[src/rtl/pattern_sequencer.sv]
// pattern_sequencer: streams a latched-length table of pixel/color entries to a driver, then triggers a send and waits out an inter-frame gap.
module pattern_sequencer #(
  parameter int GAP_CYCLES = 16
) (
  input  logic         clock,
  input  logic         reset,
  input  logic         run,
  input  logic [6:0]   max_num_loads,
  input  logic [503:0] color_array,
  input  logic [188:0] pixel_array,
  output logic         load_valid,
  input  logic         load_ready,
  output logic [2:0]   load_pixel,
  output logic [7:0]   load_color,
  output logic         send_go,
  input  logic         send_done,
  output logic         busy,
  output logic [7:0]   frame_count
);
  typedef enum logic [1:0] {IDLE, LOAD, SEND, GAP} state_t;
  localparam logic [15:0] GAP_LD = 16'(GAP_CYCLES);
  state_t      state_q, state_d;
  logic [5:0]  idx_q, idx_d, n_q, n_d, n_clamp;
  logic [15:0] gap_q, gap_d;
  logic        load_valid_q, load_valid_d, send_go_q, send_go_d, busy_q, busy_d, fetch;
  logic [2:0]  load_pixel_q, load_pixel_d;
  logic [7:0]  load_color_q, load_color_d, frame_count_q, frame_count_d;
  assign n_clamp = max_num_loads == 7'd0 ? 6'd1 : max_num_loads > 7'd63 ? 6'd63 : max_num_loads[5:0];
  always_comb begin
    state_d       = state_q;
    idx_d         = idx_q;
    n_d           = n_q;
    gap_d         = gap_q;
    load_valid_d  = load_valid_q;
    send_go_d     = 1'b0;
    frame_count_d = frame_count_q;
    fetch         = 1'b0;
    case (state_q)
      IDLE: if (run) begin
        state_d      = LOAD;
        idx_d        = 6'd0;
        n_d          = n_clamp;
        load_valid_d = 1'b1;
        fetch        = 1'b1;
      end
      LOAD: if (load_valid_q && load_ready) begin
        if (idx_q == n_q - 6'd1) begin
          state_d      = SEND;
          load_valid_d = 1'b0;
          send_go_d    = 1'b1;
        end else begin
          idx_d = idx_q + 6'd1;
          fetch = 1'b1;
        end
      end
      SEND: if (send_done) begin
        state_d       = GAP;
        frame_count_d = frame_count_q + 8'd1;
        gap_d         = GAP_LD;
      end
      default: begin
        gap_d = gap_q - 16'd1;
        if (gap_q <= 16'd1) begin
          gap_d        = 16'd0;
          state_d      = run ? LOAD : IDLE;
          idx_d        = 6'd0;
          n_d          = run ? n_clamp : n_q;
          load_valid_d = run;
          fetch        = run;
        end
      end
    endcase
    load_pixel_d = fetch ? pixel_array[3*idx_d +: 3] : load_pixel_q;
    load_color_d = fetch ? color_array[8*idx_d +: 8] : load_color_q;
    busy_d       = state_d != IDLE;
  end
  always_ff @(posedge clock or negedge reset) begin
    if (!reset) begin
      state_q       <= IDLE;
      idx_q         <= '0;
      n_q           <= '0;
      gap_q         <= '0;
      load_valid_q  <= 1'b0;
      load_pixel_q  <= '0;
      load_color_q  <= '0;
      send_go_q     <= 1'b0;
      busy_q        <= 1'b0;
      frame_count_q <= '0;
    end else begin
      state_q       <= state_d;
      idx_q         <= idx_d;
      n_q           <= n_d;
      gap_q         <= gap_d;
      load_valid_q  <= load_valid_d;
      load_pixel_q  <= load_pixel_d;
      load_color_q  <= load_color_d;
      send_go_q     <= send_go_d;
      busy_q        <= busy_d;
      frame_count_q <= frame_count_d;
    end
  end
  assign load_valid  = load_valid_q;
  assign load_pixel  = load_pixel_q;
  assign load_color  = load_color_q;
  assign send_go     = send_go_q;
  assign busy        = busy_q;
  assign frame_count = frame_count_q;
endmodule

[config.mk]
export PLATFORM = ihp-sg13g2
export DESIGN_NAME = pattern_sequencer
export DESIGN_NICKNAME = d
export VERILOG_FILES = /design/src/rtl/pattern_sequencer.sv
export SDC_FILE = /design/constraint.sdc
export NUM_CORES = 1
export LEC_CHECK = 0
export BUFFER_PORTS_ARGS = -buffer_cell sg13g2_buf_1
export CORE_AREA = 18 18 230 233
export DETAILED_ROUTE_END_ITERATION = 12
export DIE_AREA = 0 0 248 251
export GPL_ROUTABILITY_DRIVEN = 1
export GPL_TIMING_DRIVEN = 0
export PLACE_DENSITY = 0.7
export SLEW_MARGIN = 20
export SYNTH_ARGS = -nofsm -noshare
export SYNTH_HDL_FRONTEND = slang
export SYNTH_SLANG_ARGS = --single-unit
[constraint.sdc]
create_clock -name clock -period 3.4 [get_ports clock]
set_input_delay 0.17 -clock clock [delete_from_list [all_inputs] [get_ports clock]]
set_output_delay 0.17 -clock clock [all_outputs]
set_load 0.03 [all_outputs]
* Word level (Yosys, flattened, before mapping)
Cells that the tools add are included.
** Operators by class
- Magnitude comparators :: 2
- Bitwise operators :: 3
- Reductions and logical operators :: 12
- $add $sub $neg :: 4
- Equality and inequality tests :: 7
- Shifts and indexed selects :: 2
- Multipliers :: 1
- Multiplexer cells :: 33
** Operators by type and width (number)
- 504-bit by 10-bit indexed part select with 8-bit output :: 1
- 189-bit by 9-bit indexed part select with 3-bit output :: 1
- 6-bit two-way mux :: 8
- 16-bit two-way mux :: 2
- 16-bit one-hot mux with 2 select lines :: 1
- 6-bit one-hot mux with 3 select lines :: 1
- 16-bit by 1-bit <= comparator with 1-bit output, second input constant :: 1
- 16-bit by 1-bit subtractor with 16-bit output, second input constant :: 1
- 1-bit two-way mux :: 12
- 6-bit one-hot mux with 2 select lines :: 1
- 2-bit two-way mux :: 5
- 8-bit by 1-bit adder with 8-bit output, second input constant :: 1
- 2-bit by 6-bit multiplier with 8-bit output, first input constant :: 1
- 2-bit != test, second input constant :: 4
- 7-bit by 6-bit > comparator with 1-bit output, second input constant :: 1
- 7-bit logical NOT :: 1
- 6-bit by 1-bit adder with 6-bit output, second input constant :: 1
- 6-bit == test :: 1
- 1-bit one-hot mux with 3 select lines :: 2
- 2-bit one-hot mux with 3 select lines :: 1
- 2-bit AND reduction :: 3
- 6-bit by 1-bit subtractor with 6-bit output, second input constant :: 1
- 5-bit AND reduction :: 1
- 2-bit nonzero test :: 2
- other kinds (7) :: 10
** Storage, ports and cells
- Word-level logic and storage cells :: 74
- Register bits after elaboration :: 52
- Input port bits :: 705
- Output and inout port bits :: 22

* Depth between registers and ports, before layout
Gate-level depths: netlist of run 1.
- Depth after elaboration :: 7
- Mapped depth :: 19

* Worst setup path before layout of run 1
Ideal clock, no wire load.
- Kind :: reg-to-reg
- Start :: register idx_q[5]
- End :: register load_color_q[0] (netlist: load_color[0])
- Arrival :: 2.074 ns
- Cell stages (with the launch flop) :: 18
- Slack :: 1.194 ns
- Path buffers :: 6
- Clock period less this slack :: 2.206 ns
- Data required time :: 3.268 ns
- Path through :: dfrbpq_1 > xnor2_1 > mux2_1 > a21o_1 > buf_4 > or3_1 > buf_4 > a21o_1 > buf_2 > nor2_2 > buf_8 > buf_8 > buf_8 > mux4_1 > a22oi_1 > nand2_1 > a22oi_1 > nand4_1
** On the way
- Word-level cells in the longest chain between the ends :: 5
- Elaborated cells on any way between the ends :: 11
** Ends and longest elaborated chain
- start: declaration :: line 23 : logic [5:0] idx_q, idx_d, n_q, n_d, n_clamp;
- start signal: assignment :: line 91 : idx_q <= idx_d;
- 6-bit by 1-bit adder with 6-bit output or 6-bit == test (tied branches) :: line 52, 47
- 6-bit two-way mux :: line 47 : if (idx_q == n_q - 6'd1) begin
- 6-bit two-way mux :: line 46 : LOAD: if (load_valid_q && load_ready) begin
- 6-bit one-hot mux with 3 select lines :: line 38 : case (state_q)
- 504-bit by 10-bit indexed part select with 8-bit output :: line 74 : load_color_d = fetch ? color_array[8*idx_d +: 8] : load_color_q;
- end signal: assignment :: line 96 : load_color_q <= load_color_d;
- end: declaration :: line 27 : logic [7:0] load_color_q, load_color_d, frame_count_q, frame_count_d;
Several ways; a longest one is shown, not always the timed one.
A chain may end at the register's enable or synchronous reset.

* Worst setup path after layout of run 1
- Start :: register n_q[0]
- End :: register load_color_q[5] (netlist: load_color[5])
** On the way
- Word-level cells in the longest chain between the ends :: 6
- Elaborated cells on any way between the ends :: 9
** Ends and longest elaborated chain
- start: declaration :: line 23
- start signal: assignment :: line 92 : n_q <= n_d;
- 6-bit by 1-bit subtractor with 6-bit output * :: line 47
- 6-bit == test * :: line 47
- 6-bit two-way mux :: line 47
- 6-bit two-way mux :: line 46
- 6-bit one-hot mux with 3 select lines :: line 38
- 504-bit by 10-bit indexed part select with 8-bit output :: line 74
Mark *: on every way between the ends. The rest lies on a longest branch, timed or not.

==> impl.org, run 1 <==
** Yosys
- Predominant post-synthesis flop cell :: sg13g2_dfrbpq_1
- Number of instances in the synthesized netlist :: 1166
- Top cell type by total area after synthesis :: sg13g2_mux4_1
- Synthesis produced a netlist with a net count of 1871.
- Dominant combinational cell family by area after synthesis :: simple AND/OR/NAND/NOR gates
- Share of the synthesized netlist area taken by xor and xnor gates :: 0.0104
- Complex-gate fraction of the synthesized area :: 0.210
- After synthesis, the share of cell area in mux cells is 0.258.
- Average cell area after synthesis :: 14.3 um^2
- Proportion of synthesized chip area in sequential cells :: 0.153
- For this run, the number of Yosys warnings is 1.
- Area share of and/or/nand/nor cells after synthesis :: 0.263
- The netlist uses 38 different library cells.
- Sorting the synthesized cells by area gives the leading types as sg13g2_mux4_1 23%, sg13g2_dfrbpq_1 15%, sg13g2_a21oi_1 7.0%.
- Synthesized cell area :: 16700 um^2
- Of the post-synthesis cell area, the dominant cell type holds 0.229.
- Counting flops and latches in the post-synthesis netlist gives 52.

** Hold path
- Kind of path behind the tightest hold check :: in2reg
- Startpoint of the lowest-slack hold path :: max_num_loads[0]
- WHS Endpoint :: n_q[0]
- Number of stages on the worst hold path :: 3

** Floorplan
- between 700 and 800 I/O pins were placed.
- Initial core utilization :: 0.372
- Tapcells :: 0
- Placeable core region :: 44800 um^2
- Die Footprint :: 62200 um^2
- The die is about 250 um tall.
- Num rows :: 56
- Die W :: 248 um

** Clock network
- Clock tree from TritonCTS :: done
- The number of setup buffers added after CTS is 0.
- CTS Buf Count :: 9
- The root buffer cell chosen for the clock tree is sg13g2_buf_8.
- After clock tree synthesis, the clock-pin slew on the worst setup and hold paths is ~0.04 ns.
- The later pin in the worst-skew pair is clocked with a latency of 0.19 ns.
- The clock drives between 50 and 60 sinks.
- Number of levels the H-tree was split into :: 3
- No sink is reached through more buffers than the 2 on the longest clock path.

** STA
- The routed design could run at a clock period as short as 3.25 ns.
- Headroom to the max-slew limit came out at 0.803.
- At the pin with the least slew margin, the transition time is approximately 0.5 ns.
- Dividing the final minimum period by the clock period gives 0.957.
- On the final layout, the worst hold slack is 0.180 ns.
- The number of max-fanout violations in the final report is 0.
- Final setup vio count :: 0
- Setup slack of the critical path after layout :: 0.146 ns
- Based on the critical path, the design can be clocked at up to around 0.31 GHz.
- Final number of hold-violating endpoints :: 0
- Between clock sinks in the finished design, the worst skew comes to between 0.005 and 0.006 ns.
- Number of max-slew violations in the final report :: 0

** Place
- Prior to clock tree synthesis, the placed netlist has a worst setup slack of -0.828 ns.
- Once placement finished, the instance area stood at 22800 um^2.
- Routability-driven placement finished with a final weighted congestion of around 0.79.
- Dpl hpwl :: 86200 um
- Buffers placed on the I/O ports in this run total ~730.

** Critical path
- On the critical path, the stage with the largest delay is an instance of sg13g2_a22oi_1.
- Critical-path cell list :: buf_4 -> buf_1 -> or2_1 -> nor4_2 -> o21ai_1 -> or3_1 -> buf_4 -> buf_2 -> a21o_1 -> buf_2 -> nor2_2 -> buf_8 -> buf_8 -> inv_4 -> buf_8 -> buf_4 -> buf_8 -> buf_2 -> a21oi_1 -> a22oi_1 -> a221oi_1 -> a221oi_1 -> nand3b_1
- Required time reported for the critical path endpoint :: 3.47 ns
- Cell repeated most along the worst path :: sg13g2_buf_8
- R2r worst-path depth :: 23
- Of all nets on the critical path, the largest fanout is 8.
- Start-to-end type of the worst setup path :: reg2reg
- The critical path contains buffers and inverters numbering 12 combined.
- STA classifies the critical path startpoint as a flip-flop.
- STA classifies the critical path endpoint as a flip-flop.
- R2R Setup Slk :: 0.15 ns
- STA puts the critical path data arrival time at 3.32 ns.
- Endpoint of the most critical register-to-register path :: load_color[5]
- Largest stage delay on the critical path :: 0.26 ns
- Top delay family on crit path :: buffers and inverters
- Launch point of the worst reg-to-reg path :: n_q[0]

** Routing
- Number of nets with antenna violations after routing :: 0
- After detailed routing, the total wire length is 95800 um.
- 1st-iter DRT viols :: 1666
- Count of unresolved DRC violations after routing :: 0
- For this block, the via count after detailed routing is 14349.
- After detailed routing, the average wire length per cell comes to about 47 um.
- Before antenna repair, the detailed router went through 5 iterations.
- Via density per instance :: 7.09

** Global routing
- The number of global-route vias before repair was ~14000.
- Across every metal layer, demand over resource in global routing totals 0.193.
- Global routing finished with a remaining overflow of 0.
- The first global-routing pass estimated 126000 um of wire.
- Maximum number of pins on one net before global-route repair :: 9
- Antenna violations before repair :: 1

** Power and ir drop
- Peak supply drop :: 4410 uV
- Final Power :: 0.00649 W
- For this design the static power due to leakage is 1450 nW.
- Power spread over the standard cell area amounts to roughly 280 nW/um^2.

** Layout
- Final design utilization :: 0.518
- The area growth from synthesis to layout is 39.3%.
- Summed area of non-filler cells in the final layout :: approximately 23000 um^2
- In the final layout, the share of cells above drive strength 1 is 0.0806.
- In the final design database the tool counted 2726 nets.

** Run status
- Result of the run :: complete, no violations

** Flow run
- Max-cap check violation count :: 0
## sequential cells by signal, indices dropped and copies added (netlist names)
register and count:
gap_q 16, frame_count 8, load_color 8, load_pixel 3, state_q 2, busy 1
send_go 1, load_valid 1, idx_q 6, n_q 6
## worst min-delay path: cells and delay by family
family | cells | cell delay (ns)
buf+inv | 1 | 0.05
simple gates | 1 | 0.04
compound gates | 1 | 0.04
## cells in the final DEF (no fill, tap or decap), types with 26 or more instances in the layout
cell,n
sg13g2_buf_1,858
sg13g2_a21oi_1,128
sg13g2_nand2_1,121
sg13g2_mux4_1,100
sg13g2_a22oi_1,86
sg13g2_o21ai_1,85
sg13g2_nand3_1,75
sg13g2_buf_2,62
sg13g2_nor2_1,59
sg13g2_dfrbpq_1,52
sg13g2_buf_4,39
sg13g2_and3_1,39
sg13g2_nand4_1,32
sg13g2_a221oi_1,31
sg13g2_inv_1,30
sg13g2_mux2_1,27
sg13g2_buf_8,26
## report_power, final
group          total, W  internal, W  switching [W]
Sequential      0.00119      0.00110      0.0000923
Clock          0.000375     0.000199       0.000175
Combinational   0.00492      0.00224        0.00268
Total           0.00649      0.00354        0.00294
## Yosys cell counts (all sizes together) (22+ instances only)
cell type  number
nand4          32
nor3           22
nor2           74
inv            30
and3           39
a22oi          86
nand3          75
o21ai          85
mux2           27
a21oi         130
dfrbpq         52
mux4          100
buf           134
a221oi         31
nand2         124
## layout make-up
cell class                      instances  area (um^2)
Inverter                               30          181
Sequential cell                        52         2550
Multi-Input combinational cell        950        12400
Buffer                                134         1580
Clock inverter                          4         21.8
Clock buffer                            9          212
Timing Repair Buffer                  844         6270
Fill cell                            2753        21600
Antenna cell                            1         5.44
## metal layers
layer / vias to the layer above / GRT usage / wire length (um)
Metal4: 30 / 0.0158 / 8540
Metal1: 6336 / - / -
Metal5: - / 0.000999 / 363
Metal2: 6888 / 0.453 / 43200
Metal3: 1095 / 0.318 / 43700
## what timing repair did
item	CTS	global route
pin swaps	3	7
hold buffers	0	0
setup endpoints to repair	11	11
gates resized for setup	31	22
## cells by family (layout without fill, tap and decap cells)
family / count (synthesis) / after routing
AND/OR/NAND/NOR: 466 / 466
AO/OA/AOI/OAI: 345 / 345
buffers and inverters: 164 / 1021
multiplexers: 127 / 127
flip-flops: 52 / 52
XOR/XNOR: 12 / 12
other: 0 / 1
## worst max-delay path by stage
stage | slack [ns] | end | cells past startpoint | from
2_1_floorplan | 1.19 | load_color[0] | 17 | idx_q[5]
3_3_place_gp | 0.68 | load_color[5] | 17 | idx_q[5]
3_5_place_dp | -0.83 | load_color[1] | 23 | n_q[0]
4_1_cts | 0.006 | load_color[5] | 23 | n_q[0]
5_1_grt | -0.007 | load_color[5] | 23 | n_q[0]
6_report | 0.15 | load_color[5] | 23 | n_q[0]
## per-stage QoR
step	setup TNS [ns]	std cells
2_1_floorplan	0	1166
3_3_place_gp	0	1891
3_5_place_dp	-7.41	2010
4_1_cts	0	2023
5_1_grt	-0.00676	2024
6_report	0	2024
(Power assumes the default switching activity.)
==> inputs of run 2 (changes only) <==
Settings changed: CTS_BUF_LIST set to sg13g2_buf_2.
==> run 2 against run 1 <==
Against the previous run:
- the run now ends with fanout limit unresolved
- count of clock-buffer cells in the layout unchanged
- critical path type unchanged
- critical path depth decreased by 5
- clock skew increased by 0.019 ns
- design area decreased by 0.45%
- final cell count about the same
- highest routed layer unchanged
- via count increased by 0.29%
- largest power group unchanged
==> impl.org, run 2 (same netlist as run 1, synthesis figures left out) <==
** Run status
- The checks that failed: fanout limit.
- The flow ran to the end, but the final reports show violations.

** STA
- Final setup vio count :: 0
- Setup repair after global routing could not meet its margin everywhere.
- Number of max-slew violations in the final report :: 0
- Setup slack closes at ~0.17 ns.
- Number of max-fanout violations in the final report :: 1
- Static timing analysis puts the maximum clock frequency at 0.309 GHz.
- Layout Skew :: 0.0242 ns
- In the final timing run, aggregate negative setup slack is 0 ns.
- The worst pin sits at a relative slew slack of 0.808.
- For the pin with the worst max-slew slack, the measured transition is 0.482 ns.
- Final number of hold-violating endpoints :: 0
- Period utilisation layout :: 0.951
- The routed design could run at a clock period as short as around 3.2 ns.

** Critical path
- STA classifies the critical path endpoint as a flip-flop.
- R2R Setup Slk :: between 0.15 and 0.2 ns
- Crit path arrival time :: 3.42 ns
- Start-to-end type of the worst setup path :: reg2reg
- Required time reported for the critical path endpoint :: ~3.6 ns
- The worst setup path is launched from a flip-flop.
- Largest fanout of any net on the critical path :: 8

** Clock network
- Clock tree from TritonCTS :: done
- The number of clock buffers added by TritonCTS is 9.
- The clock passes through at most 2 buffers.
- Number of post-CTS setup repair buffers :: 0
- Clock latency on the worst-skew pair :: 0.31 ns
- The tree is rooted in a sg13g2_buf_2.
- Number of levels the H-tree was split into :: 3
- Register clock-pin slew on the reported worst setup and hold paths :: 0.09 ns
- The tree built by TritonCTS fans out to 52 sinks.

** Place
- Dpl hpwl :: 86200 um
- Prior to clock tree synthesis, the placed netlist has a worst setup slack of -0.828 ns.
- Number of buffers added on ports :: about 730
- At the end of routability-driven placement, the weighted congestion stood at between 0.7 and 0.8.

** Layout
- Of the cells placed in the final design, the portion with a size suffix greater than 1 is 0.0811.
- In the layout the commonest cells are 857 x sg13g2_buf_1, 128 x sg13g2_a21oi_1, 121 x sg13g2_nand2_1, 100 x sg13g2_mux4_1, 86 x sg13g2_a22oi_1.
- From synthesis to final layout, the design area changed by 38.7%.
- Most frequent standard cell in the layout excluding fill and tap cells :: sg13g2_buf_1
- More flip-flops sit in one register than any other, and that register is gap_q.
- For this run, the post-layout net count is 2726.
- Largest register FFs :: 16

** Global routing
- Entering global routing, the biggest net connects 9 pins.
- First-pass GRT wire length :: about 130000 um
- The number of antenna violations at the first check in global routing came to 1.
- Number of global-route vias before repair :: between 10000 and 15000
- In the global route stage, overall resource usage came out at 0.193.
- Total congestion overflow after global routing :: 0

** Power and ir drop
- The share of total power dissipated in sequential elements is 0.186.
- Ratio of total power to cell area :: between 200 and 300 nW/um^2
- In this run the power spent charging and discharging nets is 0.00294 W.
- IR analysis of the VDD net gives a maximum drop of 4410 uV.
- The internal portion of the total power is 0.00340 W.
- Total leakage power :: roughly 1500 nW
- Comb power frac :: 0.781
- Clock group share of total power :: 0.033
- Sw frac :: 0.464

** Floorplan
- 727 I/O pins were placed.
- Initial core utilization :: 0.372
- Placeable core region :: around 45000 um^2
- The floorplan has 56 rows.
- The design received a total of 0 well taps at floorplan.
- The floorplan step defined a die boundary enclosing 62200 um^2.
- Measured along the x axis, the die boundary spans about 250 um.
- The floorplan step set the die height to 251 um.

** Routing
- After detailed routing, the number of remaining DRC violations is 0.
- Via count :: 14390
- The first TritonRoute pass finished after 7 iterations.
- Once detail routing completed, the nets flagged for antenna violations numbered 0.
- WL per Instance :: 47.3 um
- The detailed router finished its first iteration with 1553 violations.
- In the routed layout, each cell is associated on average with a via count of 7.11.
- Final routed wirelength across all metal layers :: 95700 um

** Flow run
- Max-cap check violation count :: 0

** Hold path
- Kind of path behind the tightest hold check :: in2reg
run 2: final cells by class:
type,count,area (um^2)
Fill cell,2760,21700
Clock inverter,4,21.8
Buffer,134,1580
Clock buffer,9,81.6
Timing Repair Buffer,844,6290
Inverter,30,181
Multi-Input combinational cell,950,12400
Sequential cell,52,2550
Antenna cell,2,10.9
run 2: final timing paths:
path,depth (start not counted),startpoint,endpoint
max in group asynchronous,3,reset,send_go
max,18,gap_q[8],load_color[2]
min reg2reg,1,frame_count[7],frame_count[7]
min,3,max_num_loads[0],n_q[0]
max reg2reg,18,gap_q[8],load_color[2]
min in group asynchronous,2,reset,load_color[5]
run 2: timing repair:
| item | CTS | global route |
|---|---|---|
| endpoints found under the setup margin | 11 | 11 |
| resized for setup | 36 | 21 |
| hold buffers | 0 | 0 |
| pin swaps | 6 | 6 |
run 2: through the flow:
stage	area, um^2	util	total power, W	hold WS [ns]	std cells
after floorplan	16700	-	0.00429	0.257	1166
after global placement	21900	0.490	0.00556	0.267	1891
after detailed placement	22800	0.509	0.00593	0.265	2010
after CTS	23000	0.514	0.00616	0.0555	2023
after global routing	23100	0.516	0.00660	0.0381	2024
final	23100	0.516	0.00634	0.0688	2025
run 2: power by group through the flow:
| stage | clock [W] | combinational [W] | sequential (W) |
|---|---|---|---|
| 2_1_floorplan | 0 | 0.00305 | 0.00124 |
| 3_3_place_gp | 0 | 0.00437 | 0.00119 |
| 3_5_place_dp | 0 | 0.00473 | 0.00120 |
| 4_1_cts | 0.000210 | 0.00477 | 0.00118 |
| 5_1_grt | 0.000234 | 0.00517 | 0.00119 |
| 6_report | 0.000211 | 0.00495 | 0.00118 |
run 2: layer usage:
| metal | wire [um] | global-route usage | share of wire | vias up |
|---|---|---|---|---|
| Metal5 | 418 | 0.000999 | 0.0044 | - |
| Metal4 | 8140 | 0.0140 | 0.085 | 42 |
| Metal1 | - | - | - | 6326 |
| Metal3 | 43700 | 0.319 | 0.46 | 1088 |
| Metal2 | 43400 | 0.454 | 0.45 | 6934 |
run 2: critical path: stages, from the launching register on:
cell             delay [ns]
sg13g2_dfrbpq_1        0.24
sg13g2_or3_1           0.16
sg13g2_buf_2           0.09
sg13g2_nor4_2          0.25
sg13g2_a21oi_2         0.13
sg13g2_nor3_1          0.12
sg13g2_nor2b_1         0.05
sg13g2_buf_4           0.08
sg13g2_buf_1           0.19
sg13g2_nor2_2          0.18
sg13g2_buf_4           0.15
sg13g2_buf_1           0.17
sg13g2_buf_2           0.16
sg13g2_buf_1           0.28
sg13g2_a21oi_1         0.14
sg13g2_a22oi_1         0.35
sg13g2_a221oi_1        0.16
sg13g2_a21o_1          0.15
sg13g2_nand3_1         0.04
